==> src/rtl/dmem_arbiter_pkg.sv <==
// Shared types and constants for the data-memory arbiter: FSM states, requester
// indices, bus widths and a saturating counter helper.
package dmem_arbiter_pkg;

    typedef enum logic {
        ST_ARB   = 1'b0,
        ST_BURST = 1'b1
    } st_e;

    localparam int REQ_CORE = 0;
    localparam int REQ_DMA  = 1;

    localparam int ADDR_W = 30;
    localparam int DATA_W = 32;
    localparam int STB_W  = 4;

    function automatic logic [7:0] sat_inc8(input logic [7:0] v);
        return (v == 8'hFF) ? v : v + 8'd1;
    endfunction

endpackage

==> src/rtl/dmem_arbiter_if.sv <==
// Bus bundle between the two requesters, the arbiter and the data memory.
// slave = arbiter view; master = requesters plus memory view.
interface dmem_arbiter_if;
    import dmem_arbiter_pkg::*;

    logic              C_REQ, C_WE, C_GNT, C_STALL, C_RVALID;
    logic [ADDR_W-1:0] C_ADDR;
    logic [DATA_W-1:0] C_WDATA;
    logic [STB_W-1:0]  C_WSTB;

    logic              D_REQ, D_WE, D_LOCK, D_GNT, D_RVALID;
    logic [ADDR_W-1:0] D_ADDR;
    logic [DATA_W-1:0] D_WDATA;
    logic [STB_W-1:0]  D_WSTB;

    logic [DATA_W-1:0] RDATA;
    logic [ADDR_W-1:0] MADDR;
    logic [DATA_W-1:0] MDATAO;
    logic [STB_W-1:0]  MWSTB;
    logic              CEM;
    logic [DATA_W-1:0] MDATAI;

    modport slave (
        input  C_REQ, C_WE, C_ADDR, C_WDATA, C_WSTB,
        input  D_REQ, D_WE, D_ADDR, D_WDATA, D_WSTB, D_LOCK,
        input  MDATAI,
        output C_GNT, C_STALL, C_RVALID, D_GNT, D_RVALID,
        output RDATA, MADDR, MDATAO, MWSTB, CEM
    );

    modport master (
        output C_REQ, C_WE, C_ADDR, C_WDATA, C_WSTB,
        output D_REQ, D_WE, D_ADDR, D_WDATA, D_WSTB, D_LOCK,
        output MDATAI,
        input  C_GNT, C_STALL, C_RVALID, D_GNT, D_RVALID,
        input  RDATA, MADDR, MDATAO, MWSTB, CEM
    );

endinterface

==> src/rtl/dmem_arbiter.sv <==
// Shares the data-memory port between the core (fixed priority) and the DMA engine,
// with starvation relief for DMA and bounded DMA burst ownership.
module dmem_arbiter
    import dmem_arbiter_pkg::*;
#(
    parameter int STARVE_LIMIT = 8,
    parameter int MAX_BURST    = 4
) (
    input  logic          CLK,
    input  logic          RSTN,
    dmem_arbiter_if.slave bus
);

    localparam logic [7:0] STARVE_L = 8'(STARVE_LIMIT);
    localparam logic [7:0] MAX_B    = 8'(MAX_BURST);

    st_e        r_st, w_st_nxt;
    logic [7:0] r_wait_cnt, w_wait_nxt;
    logic [7:0] r_burst_cnt, w_burst_nxt;
    logic       r_hog, w_hog_nxt;
    logic [1:0] r_rd_own;
    logic       w_c_gnt, w_d_gnt;
    logic       w_starved;
    logic [7:0] w_burst_inc;

    assign w_starved   = bus.D_REQ && (r_wait_cnt >= STARVE_L);
    assign w_burst_inc = (r_st == ST_BURST) ? r_burst_cnt + 8'd1 : 8'd1;

    always_comb begin
        w_c_gnt     = 1'b0;
        w_d_gnt     = 1'b0;
        w_st_nxt    = r_st;
        w_burst_nxt = r_burst_cnt;
        w_hog_nxt   = 1'b0;
        w_wait_nxt  = '0;
        if (RSTN) begin
            unique case (r_st)
                ST_ARB: begin
                    // r_hog: one-cycle core precedence right after a full-length burst
                    w_c_gnt = bus.C_REQ && (r_hog || !w_starved);
                    w_d_gnt = bus.D_REQ && !w_c_gnt;
                end
                ST_BURST: begin
                    w_d_gnt = bus.D_REQ;
                    w_c_gnt = bus.C_REQ && !bus.D_REQ;
                end
                default: ;
            endcase

            if (w_d_gnt && ((r_st == ST_BURST) || bus.D_LOCK)) begin
                if (w_burst_inc == MAX_B) begin
                    w_st_nxt    = ST_ARB;
                    w_burst_nxt = '0;
                    w_hog_nxt   = 1'b1;
                end else if (!bus.D_LOCK) begin
                    w_st_nxt    = ST_ARB;
                    w_burst_nxt = '0;
                end else begin
                    w_st_nxt    = ST_BURST;
                    w_burst_nxt = w_burst_inc;
                end
            end

            if (bus.D_REQ && !w_d_gnt) begin
                w_wait_nxt = sat_inc8(r_wait_cnt);
            end
        end
    end

    always_ff @(posedge CLK) begin
        if (!RSTN) begin
            r_st        <= ST_ARB;
            r_wait_cnt  <= '0;
            r_burst_cnt <= '0;
            r_hog       <= 1'b0;
            r_rd_own    <= '0;
        end else begin
            r_st               <= w_st_nxt;
            r_wait_cnt         <= w_wait_nxt;
            r_burst_cnt        <= w_burst_nxt;
            r_hog              <= w_hog_nxt;
            r_rd_own[REQ_CORE] <= w_c_gnt && !bus.C_WE;
            r_rd_own[REQ_DMA]  <= w_d_gnt && !bus.D_WE;
        end
    end

    assign bus.C_GNT   = w_c_gnt;
    assign bus.D_GNT   = w_d_gnt;
    assign bus.C_STALL = bus.C_REQ && !w_c_gnt;
    assign bus.CEM     = w_c_gnt || w_d_gnt;

    assign bus.MADDR  = w_c_gnt ? bus.C_ADDR  : (w_d_gnt ? bus.D_ADDR  : '0);
    assign bus.MDATAO = w_c_gnt ? bus.C_WDATA : (w_d_gnt ? bus.D_WDATA : '0);
    assign bus.MWSTB  = (w_c_gnt && bus.C_WE) ? bus.C_WSTB :
                        ((w_d_gnt && bus.D_WE) ? bus.D_WSTB : '0);

    // A response still in flight when reset is asserted is suppressed immediately
    assign bus.C_RVALID = r_rd_own[REQ_CORE] && RSTN;
    assign bus.D_RVALID = r_rd_own[REQ_DMA] && RSTN;
    assign bus.RDATA    = bus.MDATAI;

endmodule

==> src/flat_wrapper.sv <==
// flat-port wrapper written by rule: the top's interface ports become plain ports
module dmem_arbiter_flat import dmem_arbiter_pkg::*;
#(
    parameter int STARVE_LIMIT = 8,
    parameter int MAX_BURST    = 4
)
  (CLK, RSTN, bus_C_REQ, bus_C_WE, bus_C_ADDR, bus_C_WDATA, bus_C_WSTB, bus_D_REQ, bus_D_WE, bus_D_ADDR, bus_D_WDATA, bus_D_WSTB, bus_D_LOCK, bus_MDATAI, bus_C_GNT, bus_C_STALL, bus_C_RVALID, bus_D_GNT, bus_D_RVALID, bus_RDATA, bus_MADDR, bus_MDATAO, bus_MWSTB, bus_CEM);
  dmem_arbiter_if bus_i ();
  input  logic CLK;
  input  logic RSTN;
  input wire logic [$bits(bus_i.C_REQ)-1:0] bus_C_REQ;
  input wire logic [$bits(bus_i.C_WE)-1:0] bus_C_WE;
  input wire logic [$bits(bus_i.C_ADDR)-1:0] bus_C_ADDR;
  input wire logic [$bits(bus_i.C_WDATA)-1:0] bus_C_WDATA;
  input wire logic [$bits(bus_i.C_WSTB)-1:0] bus_C_WSTB;
  input wire logic [$bits(bus_i.D_REQ)-1:0] bus_D_REQ;
  input wire logic [$bits(bus_i.D_WE)-1:0] bus_D_WE;
  input wire logic [$bits(bus_i.D_ADDR)-1:0] bus_D_ADDR;
  input wire logic [$bits(bus_i.D_WDATA)-1:0] bus_D_WDATA;
  input wire logic [$bits(bus_i.D_WSTB)-1:0] bus_D_WSTB;
  input wire logic [$bits(bus_i.D_LOCK)-1:0] bus_D_LOCK;
  input wire logic [$bits(bus_i.MDATAI)-1:0] bus_MDATAI;
  output wire logic [$bits(bus_i.C_GNT)-1:0] bus_C_GNT;
  output wire logic [$bits(bus_i.C_STALL)-1:0] bus_C_STALL;
  output wire logic [$bits(bus_i.C_RVALID)-1:0] bus_C_RVALID;
  output wire logic [$bits(bus_i.D_GNT)-1:0] bus_D_GNT;
  output wire logic [$bits(bus_i.D_RVALID)-1:0] bus_D_RVALID;
  output wire logic [$bits(bus_i.RDATA)-1:0] bus_RDATA;
  output wire logic [$bits(bus_i.MADDR)-1:0] bus_MADDR;
  output wire logic [$bits(bus_i.MDATAO)-1:0] bus_MDATAO;
  output wire logic [$bits(bus_i.MWSTB)-1:0] bus_MWSTB;
  output wire logic [$bits(bus_i.CEM)-1:0] bus_CEM;
  assign bus_i.C_REQ = bus_C_REQ;
  assign bus_i.C_WE = bus_C_WE;
  assign bus_i.C_ADDR = bus_C_ADDR;
  assign bus_i.C_WDATA = bus_C_WDATA;
  assign bus_i.C_WSTB = bus_C_WSTB;
  assign bus_i.D_REQ = bus_D_REQ;
  assign bus_i.D_WE = bus_D_WE;
  assign bus_i.D_ADDR = bus_D_ADDR;
  assign bus_i.D_WDATA = bus_D_WDATA;
  assign bus_i.D_WSTB = bus_D_WSTB;
  assign bus_i.D_LOCK = bus_D_LOCK;
  assign bus_i.MDATAI = bus_MDATAI;
  assign bus_C_GNT = bus_i.C_GNT;
  assign bus_C_STALL = bus_i.C_STALL;
  assign bus_C_RVALID = bus_i.C_RVALID;
  assign bus_D_GNT = bus_i.D_GNT;
  assign bus_D_RVALID = bus_i.D_RVALID;
  assign bus_RDATA = bus_i.RDATA;
  assign bus_MADDR = bus_i.MADDR;
  assign bus_MDATAO = bus_i.MDATAO;
  assign bus_MWSTB = bus_i.MWSTB;
  assign bus_CEM = bus_i.CEM;
  dmem_arbiter #(.STARVE_LIMIT(STARVE_LIMIT), .MAX_BURST(MAX_BURST)) u_core (.CLK(CLK), .RSTN(RSTN), .bus(bus_i));
endmodule
==> config.mk <==
export PLATFORM = asap7
export DESIGN_NAME = dmem_arbiter_flat
export DESIGN_NICKNAME = d
export VERILOG_FILES = /design/src/rtl/dmem_arbiter_pkg.sv /design/src/rtl/dmem_arbiter_if.sv /design/src/rtl/dmem_arbiter.sv /design/src/flat_wrapper.sv
export SDC_FILE = /design/constraint.sdc
export NUM_CORES = 1
export LEC_CHECK = 0
export ABC_AREA = 1
export BUFFER_PORTS_ARGS = -buffer_cell BUFx2_ASAP7_75t_R
export CAP_MARGIN = 10
export CORE_UTILIZATION = 40
export CORNER = TC
export CTS_BUF_LIST = BUFx4_ASAP7_75t_R
export DETAILED_ROUTE_END_ITERATION = 8
export GPL_TIMING_DRIVEN = 0
export PLACE_DENSITY = 0.95
export SLEW_MARGIN = 20
export SYNTH_ARGS = -nofsm -noshare
export SYNTH_HDL_FRONTEND = slang
export SYNTH_SLANG_ARGS = --single-unit
==> constraint.sdc <==
# times in ps, capacitances in fF
create_clock -name CLK -period 625 [get_ports CLK]
set_input_delay 125 -clock CLK [delete_from_list [all_inputs] [get_ports CLK]]
set_output_delay 125 -clock CLK [all_outputs]
set_load 10 [all_outputs]
==> summary.md, run 1 <==
## Layout
• **combined area of the multi-input logic cells** 18.7 sq um
• **Area growth, synth to finish** 65.8%
• **fill cell instance count of the final layout** 381
• **flip-flop and latch area** 5.83 sq um
• **ratio of cells with drive above 1 in the final layout** 0.767
• **final non-filler cell total** 564
• **Post-layout nets** 674
• **number of antenna repair diodes** 0

## CTS
• **Clk pin slew, worst setup/hold paths** 23 ps
• **maximum level of the CTS H-tree** 1
• **TritonCTS Sinks** 20
• **clock latency on the worst-skew pair** 53 ps
• **root buffer cell** BUFx4_ASAP7_75t_R
• **Max Root-Sink Buffers** 2
• **clock buffers created by TritonCTS** 3
• **CTS tree** built
• **buffers inserted during post-CTS setup optimization** 0
• **cts repair resizes** 0
• **Post-CTS Hold Buffers** 0

## STA
• **relative max-transition margin** 0.733
• **max-slew violation total from the final report** 0
• **transition at the pin with the smallest max-transition slack** 85.4 ps
• **final hold violations** 0
• **shortest clock period the worst path allows after layout** 485 ps
• **worst hold slack** 58.2 ps
• **ratio of final minimum period to clock period** 0.775
• **# setup viols final** 0
• **setup TNS after final layout** 0 ps
• **worst-case clock skew** 2.92 ps
• **final worst setup slack** 140 ps
• **setup repair after global routing missed its margin** false
• **maximum clock frequency** 2060 MHz

## Synth
• **Synthesized Nets** 428
• **ranking of synthesized cells by instance count** AO32x2_ASAP7_75t_R (58), BUFx2_ASAP7_75t_R (47), DFFHQNx1_ASAP7_75t_R (20)
• **primary flip-flop cell chosen by synthesis mapping** DFFHQNx1_ASAP7_75t_R
• **Compound-Gate Fraction of Synth Area** 0.417
• **Synth async-reset ratio** 0
• **fraction of the yosys area taken by sequential cells** 0.194
• **Seq cells post-synth** 20
• **simple-gate share of the synthesized area** 0.185
• **cell type with the largest total area after synthesis** AO32x2_ASAP7_75t_R
• **cell area after technology mapping** 30.0 sq um
• **most frequent cell after synthesis** AO32x2_ASAP7_75t_R
• **proportion of netlist area held by the largest area contributor** 0.254
• **area share of fa/ha/maj cells after synthesis** 0
• **synthesized area per cell** 0.117 sq um
• **largest family of logic cells by synthesized area** compound AO/OA/AOI/OAI gates
• **Syn. warnings** 1
• **xor/xnor share of the synthesized area** 0.0214
• **top cells by area in the synthesized netlist** AO32x2_ASAP7_75t_R (25%), DFFHQNx1_ASAP7_75t_R (19%), BUFx2_ASAP7_75t_R (11%)
• **Netlist cell types** 30
• **gate count of the mapped netlist** 257

## Detailed routing
• **routed wire length per instance** 2.30 microns
• **uppermost metal layer occupied by signal nets** M5
• **routed length on M4** 227 microns
• **total M3 wirelength after detailed routing** 556 microns
• **M2 WL** 341 microns
• **DRT iter0 DRCs** 116
• **via-per-instance ratio** 7.07
• **remaining routing DRC violations** 0
• **total number of vias** 3,985
• **number of detailed-route iterations in the first pass** 4
• **remaining antenna violation count** 0
• **routed wire length** 1.30 mm

## Critical path
• **FF-to-FF path depth** 6
• **classification of the worst setup path** primary input to primary output
• **critical path, cell by cell** BUFx2, AND2x4, OAI21x1, AOI21x1, AND2x4, BUFx6f, AO32x2, BUFx2
• **family with the most delay on the worst path** buffers and inverters
• **Max FO, Critical Path** 10
• **logic depth of the worst path, buffers included** 8
• **crit path launch** bus_D_REQ
• **CP Launch Type** primary input
• **register-to-register path setup slack** 366 ps
• **worst reg2reg path endpoint** u_core.r_hog$_SDFF_PN0_
• **crit path capture type** primary output
• **Worst EP arrival** 360 ps
• **slowest stage cell on the critical path** AND2x4_ASAP7_75t_R
• **Worst setup endpoint** bus_MADDR[17]
• **launching point of the worst reg2reg path** u_core.r_wait_cnt[4]$_SDFFE_PN0N_
• **buffering stage count on the worst path with inverters included** 3
• **slowest stage delay, CP** 42 ps
• **required time of the worst setup path** 500 ps

## Floorplan
• **Die Width** 10.7 microns
• **die extent in y** 10.7 microns
• **Core Rows** 31
• **placeable core area** 71.9 sq um
• **area of the die** 114 sq um
• **initial cell density of the core** 0.418
• **ports placed on the boundary** 275

## Power
• **static power due to leakage** 0.0474 uW
• **combinational cell fraction of total power** 0.624
• **internal power of the cells** 82.9 uW
• **Peak supply drop** 0.911 mV
• **power density cells** 3200 mW/mm^2
• **Net Sw Power** 76.1 uW
• **Flop pwr share** 0.243
• **proportion of power drawn by the clock network** 0.133
• **switching share of total power** 0.479

## Placement
• **pre-CTS setup slack** 142 ps
• **total placed cells including tap cells** 560
• **PortBufs** 241
• **DP HPWL** 1.12 mm
• **last weighted congestion value of the routability-driven placer** 0.619

## Global routing
• **overall overflow remaining after global route** 0
• **vias in the first global route** 3,772
• **largest net degree at the start of global routing** 12
• **total routing usage reported by global routing** 0.130
• **global-route wire length before repair** 1.87 mm

## Outcome
• **run status** finished clean

## Job
• **Max-cap violations** 0

## Hold path
• **class of the tightest hold or removal check** flip-flop to flip-flop

-- registers in the layout (all words and copies together), names as in the netlist --
signal,count
u_core.r_st,1
u_core.r_burst_cnt,8
u_core.r_rd_own,2
u_core.r_hog,1
u_core.r_wait_cnt,8
-- metal layers --
metal | track usage | vias to the layer above
M3 | 0.245 | 443
M4 | 0.0573 | 182
M6 | 0 | 0
M5 | 0.0878 | 0
M7 | 0 | -
M2 | 0.251 | 1924
M1 | - | 1436
-- power by group through the flow --
stage | Combinational [uW] | Sequential, uW | Clock [uW]
4_1_cts | 99.3 | 38.7 | 21.3
3_5_place_dp | 99.1 | 40.3 | 0
3_3_place_gp | 98.4 | 40.2 | 0
2_1_floorplan | 68.0 | 40.2 | 0
6_report | 99.2 | 38.6 | 21.2
5_1_grt | 101 | 38.7 | 22.1
-- area by class of cell --
cell class | count | share of cell area
Buffer | 54 | 0.0917
Clock buffer | 3 | 0.00615
Clock inverter | 1 | 0.00117
Inverter | 19 | 0.0182
Multi-Input combinational cell | 164 | 0.376
Sequential cell | 20 | 0.117
Tap cell | 62 | 0.0363
Timing Repair Buffer | 241 | 0.353
-- cell usage in the layout (no fill, tap or decap), drive strengths merged --
cell,n
OR3,5
AND4,3
AOI21,16
NOR2,18
INV,20
AO21,5
AND3,5
NAND3,1
OAI21,7
OA21,6
AO32,62
AOI211,1
DFFHQN,20
NAND2,16
OR4,1
XOR2,1
AO22,4
XNOR2,3
BUF,298
OR2,1
AND2,9
-- cell families (layout without fill, tap and decap cells) --
group,after synthesis,count (layout)
AOI/OAI and AO/OA,101,101
xor gates and xnor gates,4,4
buffers and inverters,73,318
and+or+nand+nor,59,59
DFF,20,20
-- metrics by stage --
stage | cell area, sq um | util | power (uW)
floorplan | 30.0 | - | 108
global placement | 49.4 | 0.687 | 139
detailed placement | 49.4 | 0.687 | 139
CTS | 49.7 | 0.692 | 159
global route | 49.7 | 0.692 | 162
finish | 49.7 | 0.692 | 159
-- how the worst min path moves through the flow --
stage	from	endpoint	slack, ps	cells past startpoint
6_report	u_core.r_wait_cnt[7]$_SDFFE_PN0N_	u_core.r_wait_cnt[6]$_SDFFE_PN0N_	58	1
3_3_place_gp	u_core.r_burst_cnt[1]$_SDFFE_PN0P_	u_core.r_burst_cnt[1]$_SDFFE_PN0P_	57	1
4_1_cts	u_core.r_wait_cnt[7]$_SDFFE_PN0N_	u_core.r_wait_cnt[6]$_SDFFE_PN0N_	59	1
2_1_floorplan	u_core.r_burst_cnt[1]$_SDFFE_PN0P_	u_core.r_burst_cnt[1]$_SDFFE_PN0P_	56	1
3_5_place_dp	u_core.r_wait_cnt[7]$_SDFFE_PN0N_	u_core.r_wait_cnt[6]$_SDFFE_PN0N_	59	1
5_1_grt	u_core.r_wait_cnt[7]$_SDFFE_PN0N_	u_core.r_wait_cnt[6]$_SDFFE_PN0N_	60	1
(Power assumes the default switching activity.)
==> run 2: changes to the inputs <==
Settings changed: CORE_UTILIZATION 40 to 37, PLACE_DENSITY 0.95 to 0.89.
Clock period 625 ps to 490 ps, I/O delays scaled along.
==> summary.md, run 2 (synthesis results as in run 1) <==
## Layout
• **number of antenna repair diodes** 0
• **Area growth, synth to finish** 66.2%
• **registers with the most flip-flops** u_core.r_burst_cnt: 8 flops, u_core.r_wait_cnt: 8 flops, u_core.r_rd_own: 2 flops
• **Post-layout nets** 674
• **fill cell instance count of the final layout** 466
• **most used cells in the layout excluding fill and tap cells** BUFx2_ASAP7_75t_R (288), AO32x2_ASAP7_75t_R (58), DFFHQNx1_ASAP7_75t_R (20)
• **final non-filler cell total** 568
• **leading cell type in the layout, fill and taps excluded** BUFx2_ASAP7_75t_R
• **ratio of cells with drive above 1 in the final layout** 0.767

## CTS
• **TritonCTS Sinks** 20
• **Post-CTS Hold Buffers** 0
• **Max Root-Sink Buffers** 2
• **CTS tree** built
• **Clk pin slew, worst setup/hold paths** 23 ps
• **root buffer cell** BUFx4_ASAP7_75t_R
• **buffers inserted during post-CTS setup optimization** 0
• **cts repair resizes** 0
• **clock buffers created by TritonCTS** 3
• **clock latency on the worst-skew pair** 53 ps
• **maximum level of the CTS H-tree** 1

## Detailed routing
• **routed length on M4** 199 microns
• **M2 WL** 381 microns
• **total number of vias** 3,882
• **via-per-instance ratio** 6.83
• **routed wire length** 1.26 mm
• **number of detailed-route iterations in the first pass** 2
• **DRT iter0 DRCs** 89
• **routed wire length per instance** 2.21 microns
• **remaining routing DRC violations** 0
• **total M3 wirelength after detailed routing** 547 microns
• **remaining antenna violation count** 0

## Floorplan
• **initial cell density of the core** 0.376
• **placeable core area** 79.9 sq um
• **Die Width** 11.0 microns
• **die extent in y** 11.0 microns
• **Core Rows** 33
• **area of the die** 121 sq um
• **ports placed on the boundary** 275

## Power
• **proportion of power drawn by the clock network** 0.133
• **static power due to leakage** 0.0474 uW
• **combinational cell fraction of total power** 0.624
• **internal power of the cells** 106 uW
• **Net Sw Power** 97.2 uW
• **switching share of total power** 0.479
• **Flop pwr share** 0.243
• **power density cells** 4070 mW/mm^2
• **Peak supply drop** 0.976 mV

## STA
• **transition at the pin with the smallest max-transition slack** 88.0 ps
• **setup repair after global routing missed its margin** false
• **maximum clock frequency** 2270 MHz
• **setup TNS after final layout** 0 ps
• **ratio of final minimum period to clock period** 0.899
• **shortest clock period the worst path allows after layout** 440 ps
• **max-slew violation total from the final report** 0
• **relative max-transition margin** 0.725
• **final hold violations** 0
• **worst-case clock skew** 2.59 ps
• **# setup viols final** 0

## Critical path
• **classification of the worst setup path** flip-flop to primary output
• **CP Launch Type** flip-flop
• **Max FO, Critical Path** 10
• **register-to-register path setup slack** 229 ps
• **critical path, cell by cell** NAND3x1, OAI21x1, AOI21x1, AND2x4, BUFx6f, AO32x2, BUFx2
• **Worst EP arrival** 343 ps
• **required time of the worst setup path** 392 ps
• **crit path capture type** primary output
• **slowest stage cell on the critical path** DFFHQNx1_ASAP7_75t_R
• **slowest stage delay, CP** 71 ps

## Placement
• **PortBufs** 241
• **last weighted congestion value of the routability-driven placer** 0.564
• **total placed cells including tap cells** 564
• **DP HPWL** 1.09 mm

## Hold path
• **class of the tightest hold or removal check** primary input to flip-flop

## Global routing
• **largest net degree at the start of global routing** 12
• **global-route wire length before repair** 1.88 mm
• **overall overflow remaining after global route** 0
• **total routing usage reported by global routing** 0.120
• **vias in the first global route** 3,724

## Outcome
• **run status** finished clean

## Job
• **Max-cap violations** 0

run 2: cell counts in the layout (fill, tap and decap cells not counted):
Identical to the previous run, type by type.
run 2: per-stage QoR:
stage / hold WS (ps) / cell area [sq um] / util / total power, uW / setup slack, ps
4_1_cts: 54.7 / 49.9 / 0.624 / 203 / 50.4
6_report: 54.3 / 49.9 / 0.624 / 203 / 49.5
2_1_floorplan: 56.2 / 30.0 / - / 138 / 110
3_5_place_dp: 59.1 / 49.5 / 0.620 / 178 / 60.5
3_3_place_gp: 57.3 / 49.5 / 0.620 / 177 / 62.5
5_1_grt: 53.7 / 49.9 / 0.624 / 207 / 39.4
run 2: worst paths after layout:
| check | from | depth (start not counted) | to |
|---|---|---|---|
| worst min register to register | u_core.r_burst_cnt[1]$_SDFFE_PN0P_ | 1 | u_core.r_burst_cnt[1]$_SDFFE_PN0P_ |
| worst min-delay path | bus_D_WE | 2 | u_core.r_rd_own[1]$_SDFF_PN0_ |
| worst max register to register | u_core.r_wait_cnt[4]$_SDFFE_PN0N_ | 6 | u_core.r_hog$_SDFF_PN0_ |
| worst max-delay path | u_core.r_wait_cnt[4]$_SDFFE_PN0N_ | 7 | bus_MDATAO[2] |
run 2: power by group through the flow:
stage          Sequential, uW  Clock [uW]  Combinational [uW]
2_1_floorplan            51.3           0                86.7
3_3_place_gp             51.3           0                 126
3_5_place_dp             51.4           0                 126
4_1_cts                  49.3        27.1                 127
5_1_grt                  49.3        28.5                 129
6_report                 49.3        27.0                 127
run 2: final cells by class:
type / instances / area (sq um) / area share
plain buffers: 54 / 4.56 / 0.0915
clock buffers: 3 / 0.306 / 0.00614
clock inverters: 1 / 0.0583 / 0.00117
inverters: 19 / 0.904 / 0.0181
multi-input cells: 164 / 18.7 / 0.375
flip-flops and latches: 20 / 5.83 / 0.117
well taps: 66 / 1.92 / 0.0386
repair buffers: 241 / 17.6 / 0.352
run 2: routing by layer:
metal / global-route usage / vias to the layer above / part of all wire
M2: 0.241 / 1844 / 0.30
M7: 0 / - / 0
M3: 0.226 / 423 / 0.44
M6: 0 / 0 / 0
M1: - / 1436 / -
M4: 0.0575 / 177 / 0.16
M5: 0.0670 / 2 / 0.10
run 2: critical path, delay by kind of cell (launching register included):
family / cells / cell delay (ps)
AOI/OAI and AO/OA: 3 / 86
DFF: 1 / 71
and+or+nand+nor: 2 / 65
buffers and inverters: 2 / 64
==> run 3: changes to the inputs <==
Settings changed: ABC_AREA 1 to not set, CORE_UTILIZATION 37 to 35, PLACE_DENSITY 0.89 to not set, PLACE_DENSITY_LB_ADDON set to 0.2.
==> summary.md, run 3 <==
## Outcome
• **run status** finished clean

## CTS
• **Max Root-Sink Buffers** 2
• **cts repair resizes** 0
• **Clk pin slew, worst setup/hold paths** 21 ps
• **clock buffers created by TritonCTS** 3
• **TritonCTS Sinks** 20
• **maximum level of the CTS H-tree** 1
• **root buffer cell** BUFx4_ASAP7_75t_R
• **clock latency on the worst-skew pair** 51 ps
• **buffers inserted during post-CTS setup optimization** 0
• **CTS tree** built
• **Post-CTS Hold Buffers** 0

## Synth
• **top cells by area in the synthesized netlist** AO32x1_ASAP7_75t_R (27%), DFFHQNx1_ASAP7_75t_R (21%), BUFx2_ASAP7_75t_R (14%)
• **Syn. warnings** 1
• **Synthesized Nets** 414
• **Netlist cell types** 28
• **fraction of the yosys area taken by sequential cells** 0.211
• **gate count of the mapped netlist** 243
• **ranking of synthesized cells by instance count** AO32x1_ASAP7_75t_R (64), BUFx2_ASAP7_75t_R (53), DFFHQNx1_ASAP7_75t_R (20), INVx1_ASAP7_75t_R (20), AND2x2_ASAP7_75t_R (9)
• **cell area after technology mapping** 27.7 sq um
• **proportion of netlist area held by the largest area contributor** 0.270
• **most frequent cell after synthesis** AO32x1_ASAP7_75t_R
• **primary flip-flop cell chosen by synthesis mapping** DFFHQNx1_ASAP7_75t_R
• **Synth async-reset ratio** 0
• **Seq cells post-synth** 20
• **cell type with the largest total area after synthesis** AO32x1_ASAP7_75t_R
• **synthesized area per cell** 0.114 sq um

## Floorplan
• **initial cell density of the core** 0.362
• **area of the die** 119 sq um
• **die extent in y** 10.9 microns
• **placeable core area** 76.5 sq um
• **ports placed on the boundary** 275
• **Core Rows** 32
• **Die Width** 10.9 microns

## STA
• **relative max-transition margin** 0.813
• **setup repair after global routing missed its margin** false
• **final hold violations** 0
• **maximum clock frequency** 2220 MHz
• **setup TNS after final layout** 0 ps
• **ratio of final minimum period to clock period** 0.921
• **max-slew violation total from the final report** 0
• **# setup viols final** 0
• **transition at the pin with the smallest max-transition slack** 59.7 ps
• **worst-case clock skew** 2.36 ps
• **shortest clock period the worst path allows after layout** 451 ps

## Job
• **Max-cap violations** 0

## Layout
• **core occupancy in the finished layout** 0.621
• **number of antenna repair diodes** 0
• **Post-layout nets** 661
• **ratio of cells with drive above 1 in the final layout** 0.695
• **final non-filler cell total** 552
• **fill cell instance count of the final layout** 476
• **combined area of the multi-input logic cells** 16.7 sq um
• **flip-flop and latch area** 5.83 sq um
• **Area growth, synth to finish** 71.6%
• **registers with the most flip-flops** u_core.r_burst_cnt: 8 flops, u_core.r_wait_cnt: 8 flops, u_core.r_rd_own: 2 flops
• **leading cell type in the layout, fill and taps excluded** BUFx2_ASAP7_75t_R
• **most used cells in the layout excluding fill and tap cells** BUFx2_ASAP7_75t_R (295), AO32x1_ASAP7_75t_R (64), INVx1_ASAP7_75t_R (20), DFFHQNx1_ASAP7_75t_R (20), AND2x2_ASAP7_75t_R (9)

## Placement
• **last weighted congestion value of the routability-driven placer** 0.558
• **DP HPWL** 1.09 mm
• **total placed cells including tap cells** 549
• **PortBufs** 242

## Critical path
• **required time of the worst setup path** 392 ps
• **launching point of the worst reg2reg path** u_core.r_wait_cnt[5]$_SDFFE_PN0N_
• **crit path capture type** primary output
• **Worst EP arrival** 353 ps
• **classification of the worst setup path** flip-flop to primary output
• **Max FO, Critical Path** 10
• **worst reg2reg path endpoint** u_core.r_rd_own[1]$_SDFF_PN0_
• **register-to-register path setup slack** 233 ps
• **FF-to-FF path depth** 6
• **CP Launch Type** flip-flop

## Power
• **overall power after layout** 193 uW
• **static power due to leakage** 0.0443 uW
• **Peak supply drop** 1.03 mV
• **power density cells** 4070 mW/mm^2

## Detailed routing
• **routed wire length** 1.26 mm
• **routed wire length per instance** 2.28 microns
• **DRT iter0 DRCs** 114
• **via-per-instance ratio** 7.08
• **remaining antenna violation count** 0
• **number of detailed-route iterations in the first pass** 4
• **total number of vias** 3,907
• **remaining routing DRC violations** 0

## Hold path
• **class of the tightest hold or removal check** primary input to flip-flop
• **Min-Delay Endpoint** u_core.r_rd_own[0]$_SDFF_PN0_
• **hold-critical path depth** 3
• **start point of the worst min-delay path** bus_C_WE

## Global routing
• **overall overflow remaining after global route** 0
• **largest net degree at the start of global routing** 11
• **global-route wire length before repair** 1.86 mm
• **total routing usage reported by global routing** 0.121
• **vias in the first global route** 3,534

==> run 3: changes by cell type in the layout (fill, tap and decap cells not counted), moves of 7 or more <==
cell / before / now
BUFx2_ASAP7_75t_R: 288 / 295
NOR2x1_ASAP7_75t_R: 17 / 6
OA211x2_ASAP7_75t_R: 0 / 7
AO33x2_ASAP7_75t_R: 0 / 7
AO32x2_ASAP7_75t_R: 58 / 0
AOI21x1_ASAP7_75t_R: 16 / 1
NAND2x1_ASAP7_75t_R: 15 / 7
AO32x1_ASAP7_75t_R: 4 / 64
==> run 3: worst max path at each step <==
stage | startpoint | end | slack (ps)
floorplan | u_core.r_wait_cnt[5]$_SDFFE_PN0N_ | bus_MADDR[22] | 110
global placement | u_core.r_wait_cnt[5]$_SDFFE_PN0N_ | bus_MADDR[24] | 99
detailed placement | bus_D_REQ | bus_MDATAO[3] | 98
CTS | u_core.r_wait_cnt[5]$_SDFFE_PN0N_ | bus_MADDR[24] | 40
global route | u_core.r_wait_cnt[5]$_SDFFE_PN0N_ | bus_MADDR[22] | 29
finish | u_core.r_wait_cnt[5]$_SDFFE_PN0N_ | bus_MADDR[24] | 39
==> run 3: area by class of cell <==
type / count / area share
flip-flops and latches: 20 / 0.123
well taps: 64 / 0.0393
clock buffers: 3 / 0.00645
inverters: 20 / 0.0184
repair buffers: 242 / 0.372
plain buffers: 55 / 0.0900
multi-input cells: 148 / 0.352
==> run 3: per-stage QoR <==
stage / area [sq um] / hold WS (ps) / setup WS, ps
floorplan: 27.7 / 76.7 / 110
global placement: 47.2 / 79.1 / 99.0
detailed placement: 47.2 / 79.1 / 98.4
CTS: 47.5 / 76.0 / 40.3
global route: 47.5 / 76.1 / 29.1
finish: 47.5 / 76.9 / 38.7
==> run 3: logic make-up (layout without fill, tap and decap cells) <==
group	Yosys count	in the layout	share of synthesized area
AOI/OAI and AO/OA	95	95	0.409
xor gates and xnor gates	4	4	0.0232
buffers and inverters	75	320	0.186
DFF	20	20	0.211
and+or+nand+nor	49	49	0.171
==> run 3: report_power, final <==
part	internal (uW)	total, uW	switching [uW]
Combinational	41.4	119	77.6
Clock	11.2	25.0	13.8
Sequential	48.7	49.2	0.468
==> run 3: critical path: stages, from the launching register on <==
cell and delay, ps:
DFFHQNx1_ASAP7_75t_R 76, AND5x2_ASAP7_75t_R 52, NOR2x1_ASAP7_75t_R 14, OA211x2_ASAP7_75t_R 43
BUFx6f_ASAP7_75t_R 27, BUFx12f_ASAP7_75t_R 20, AO32x1_ASAP7_75t_R 29, BUFx2_ASAP7_75t_R 36
==> run 3: routing by layer <==
metal  wire length (microns)  global-route usage
M2                       388               0.244
M4                       188              0.0575
M6                         0                   0
M5                       127              0.0656
M3                       551               0.228
M7                         0                   0
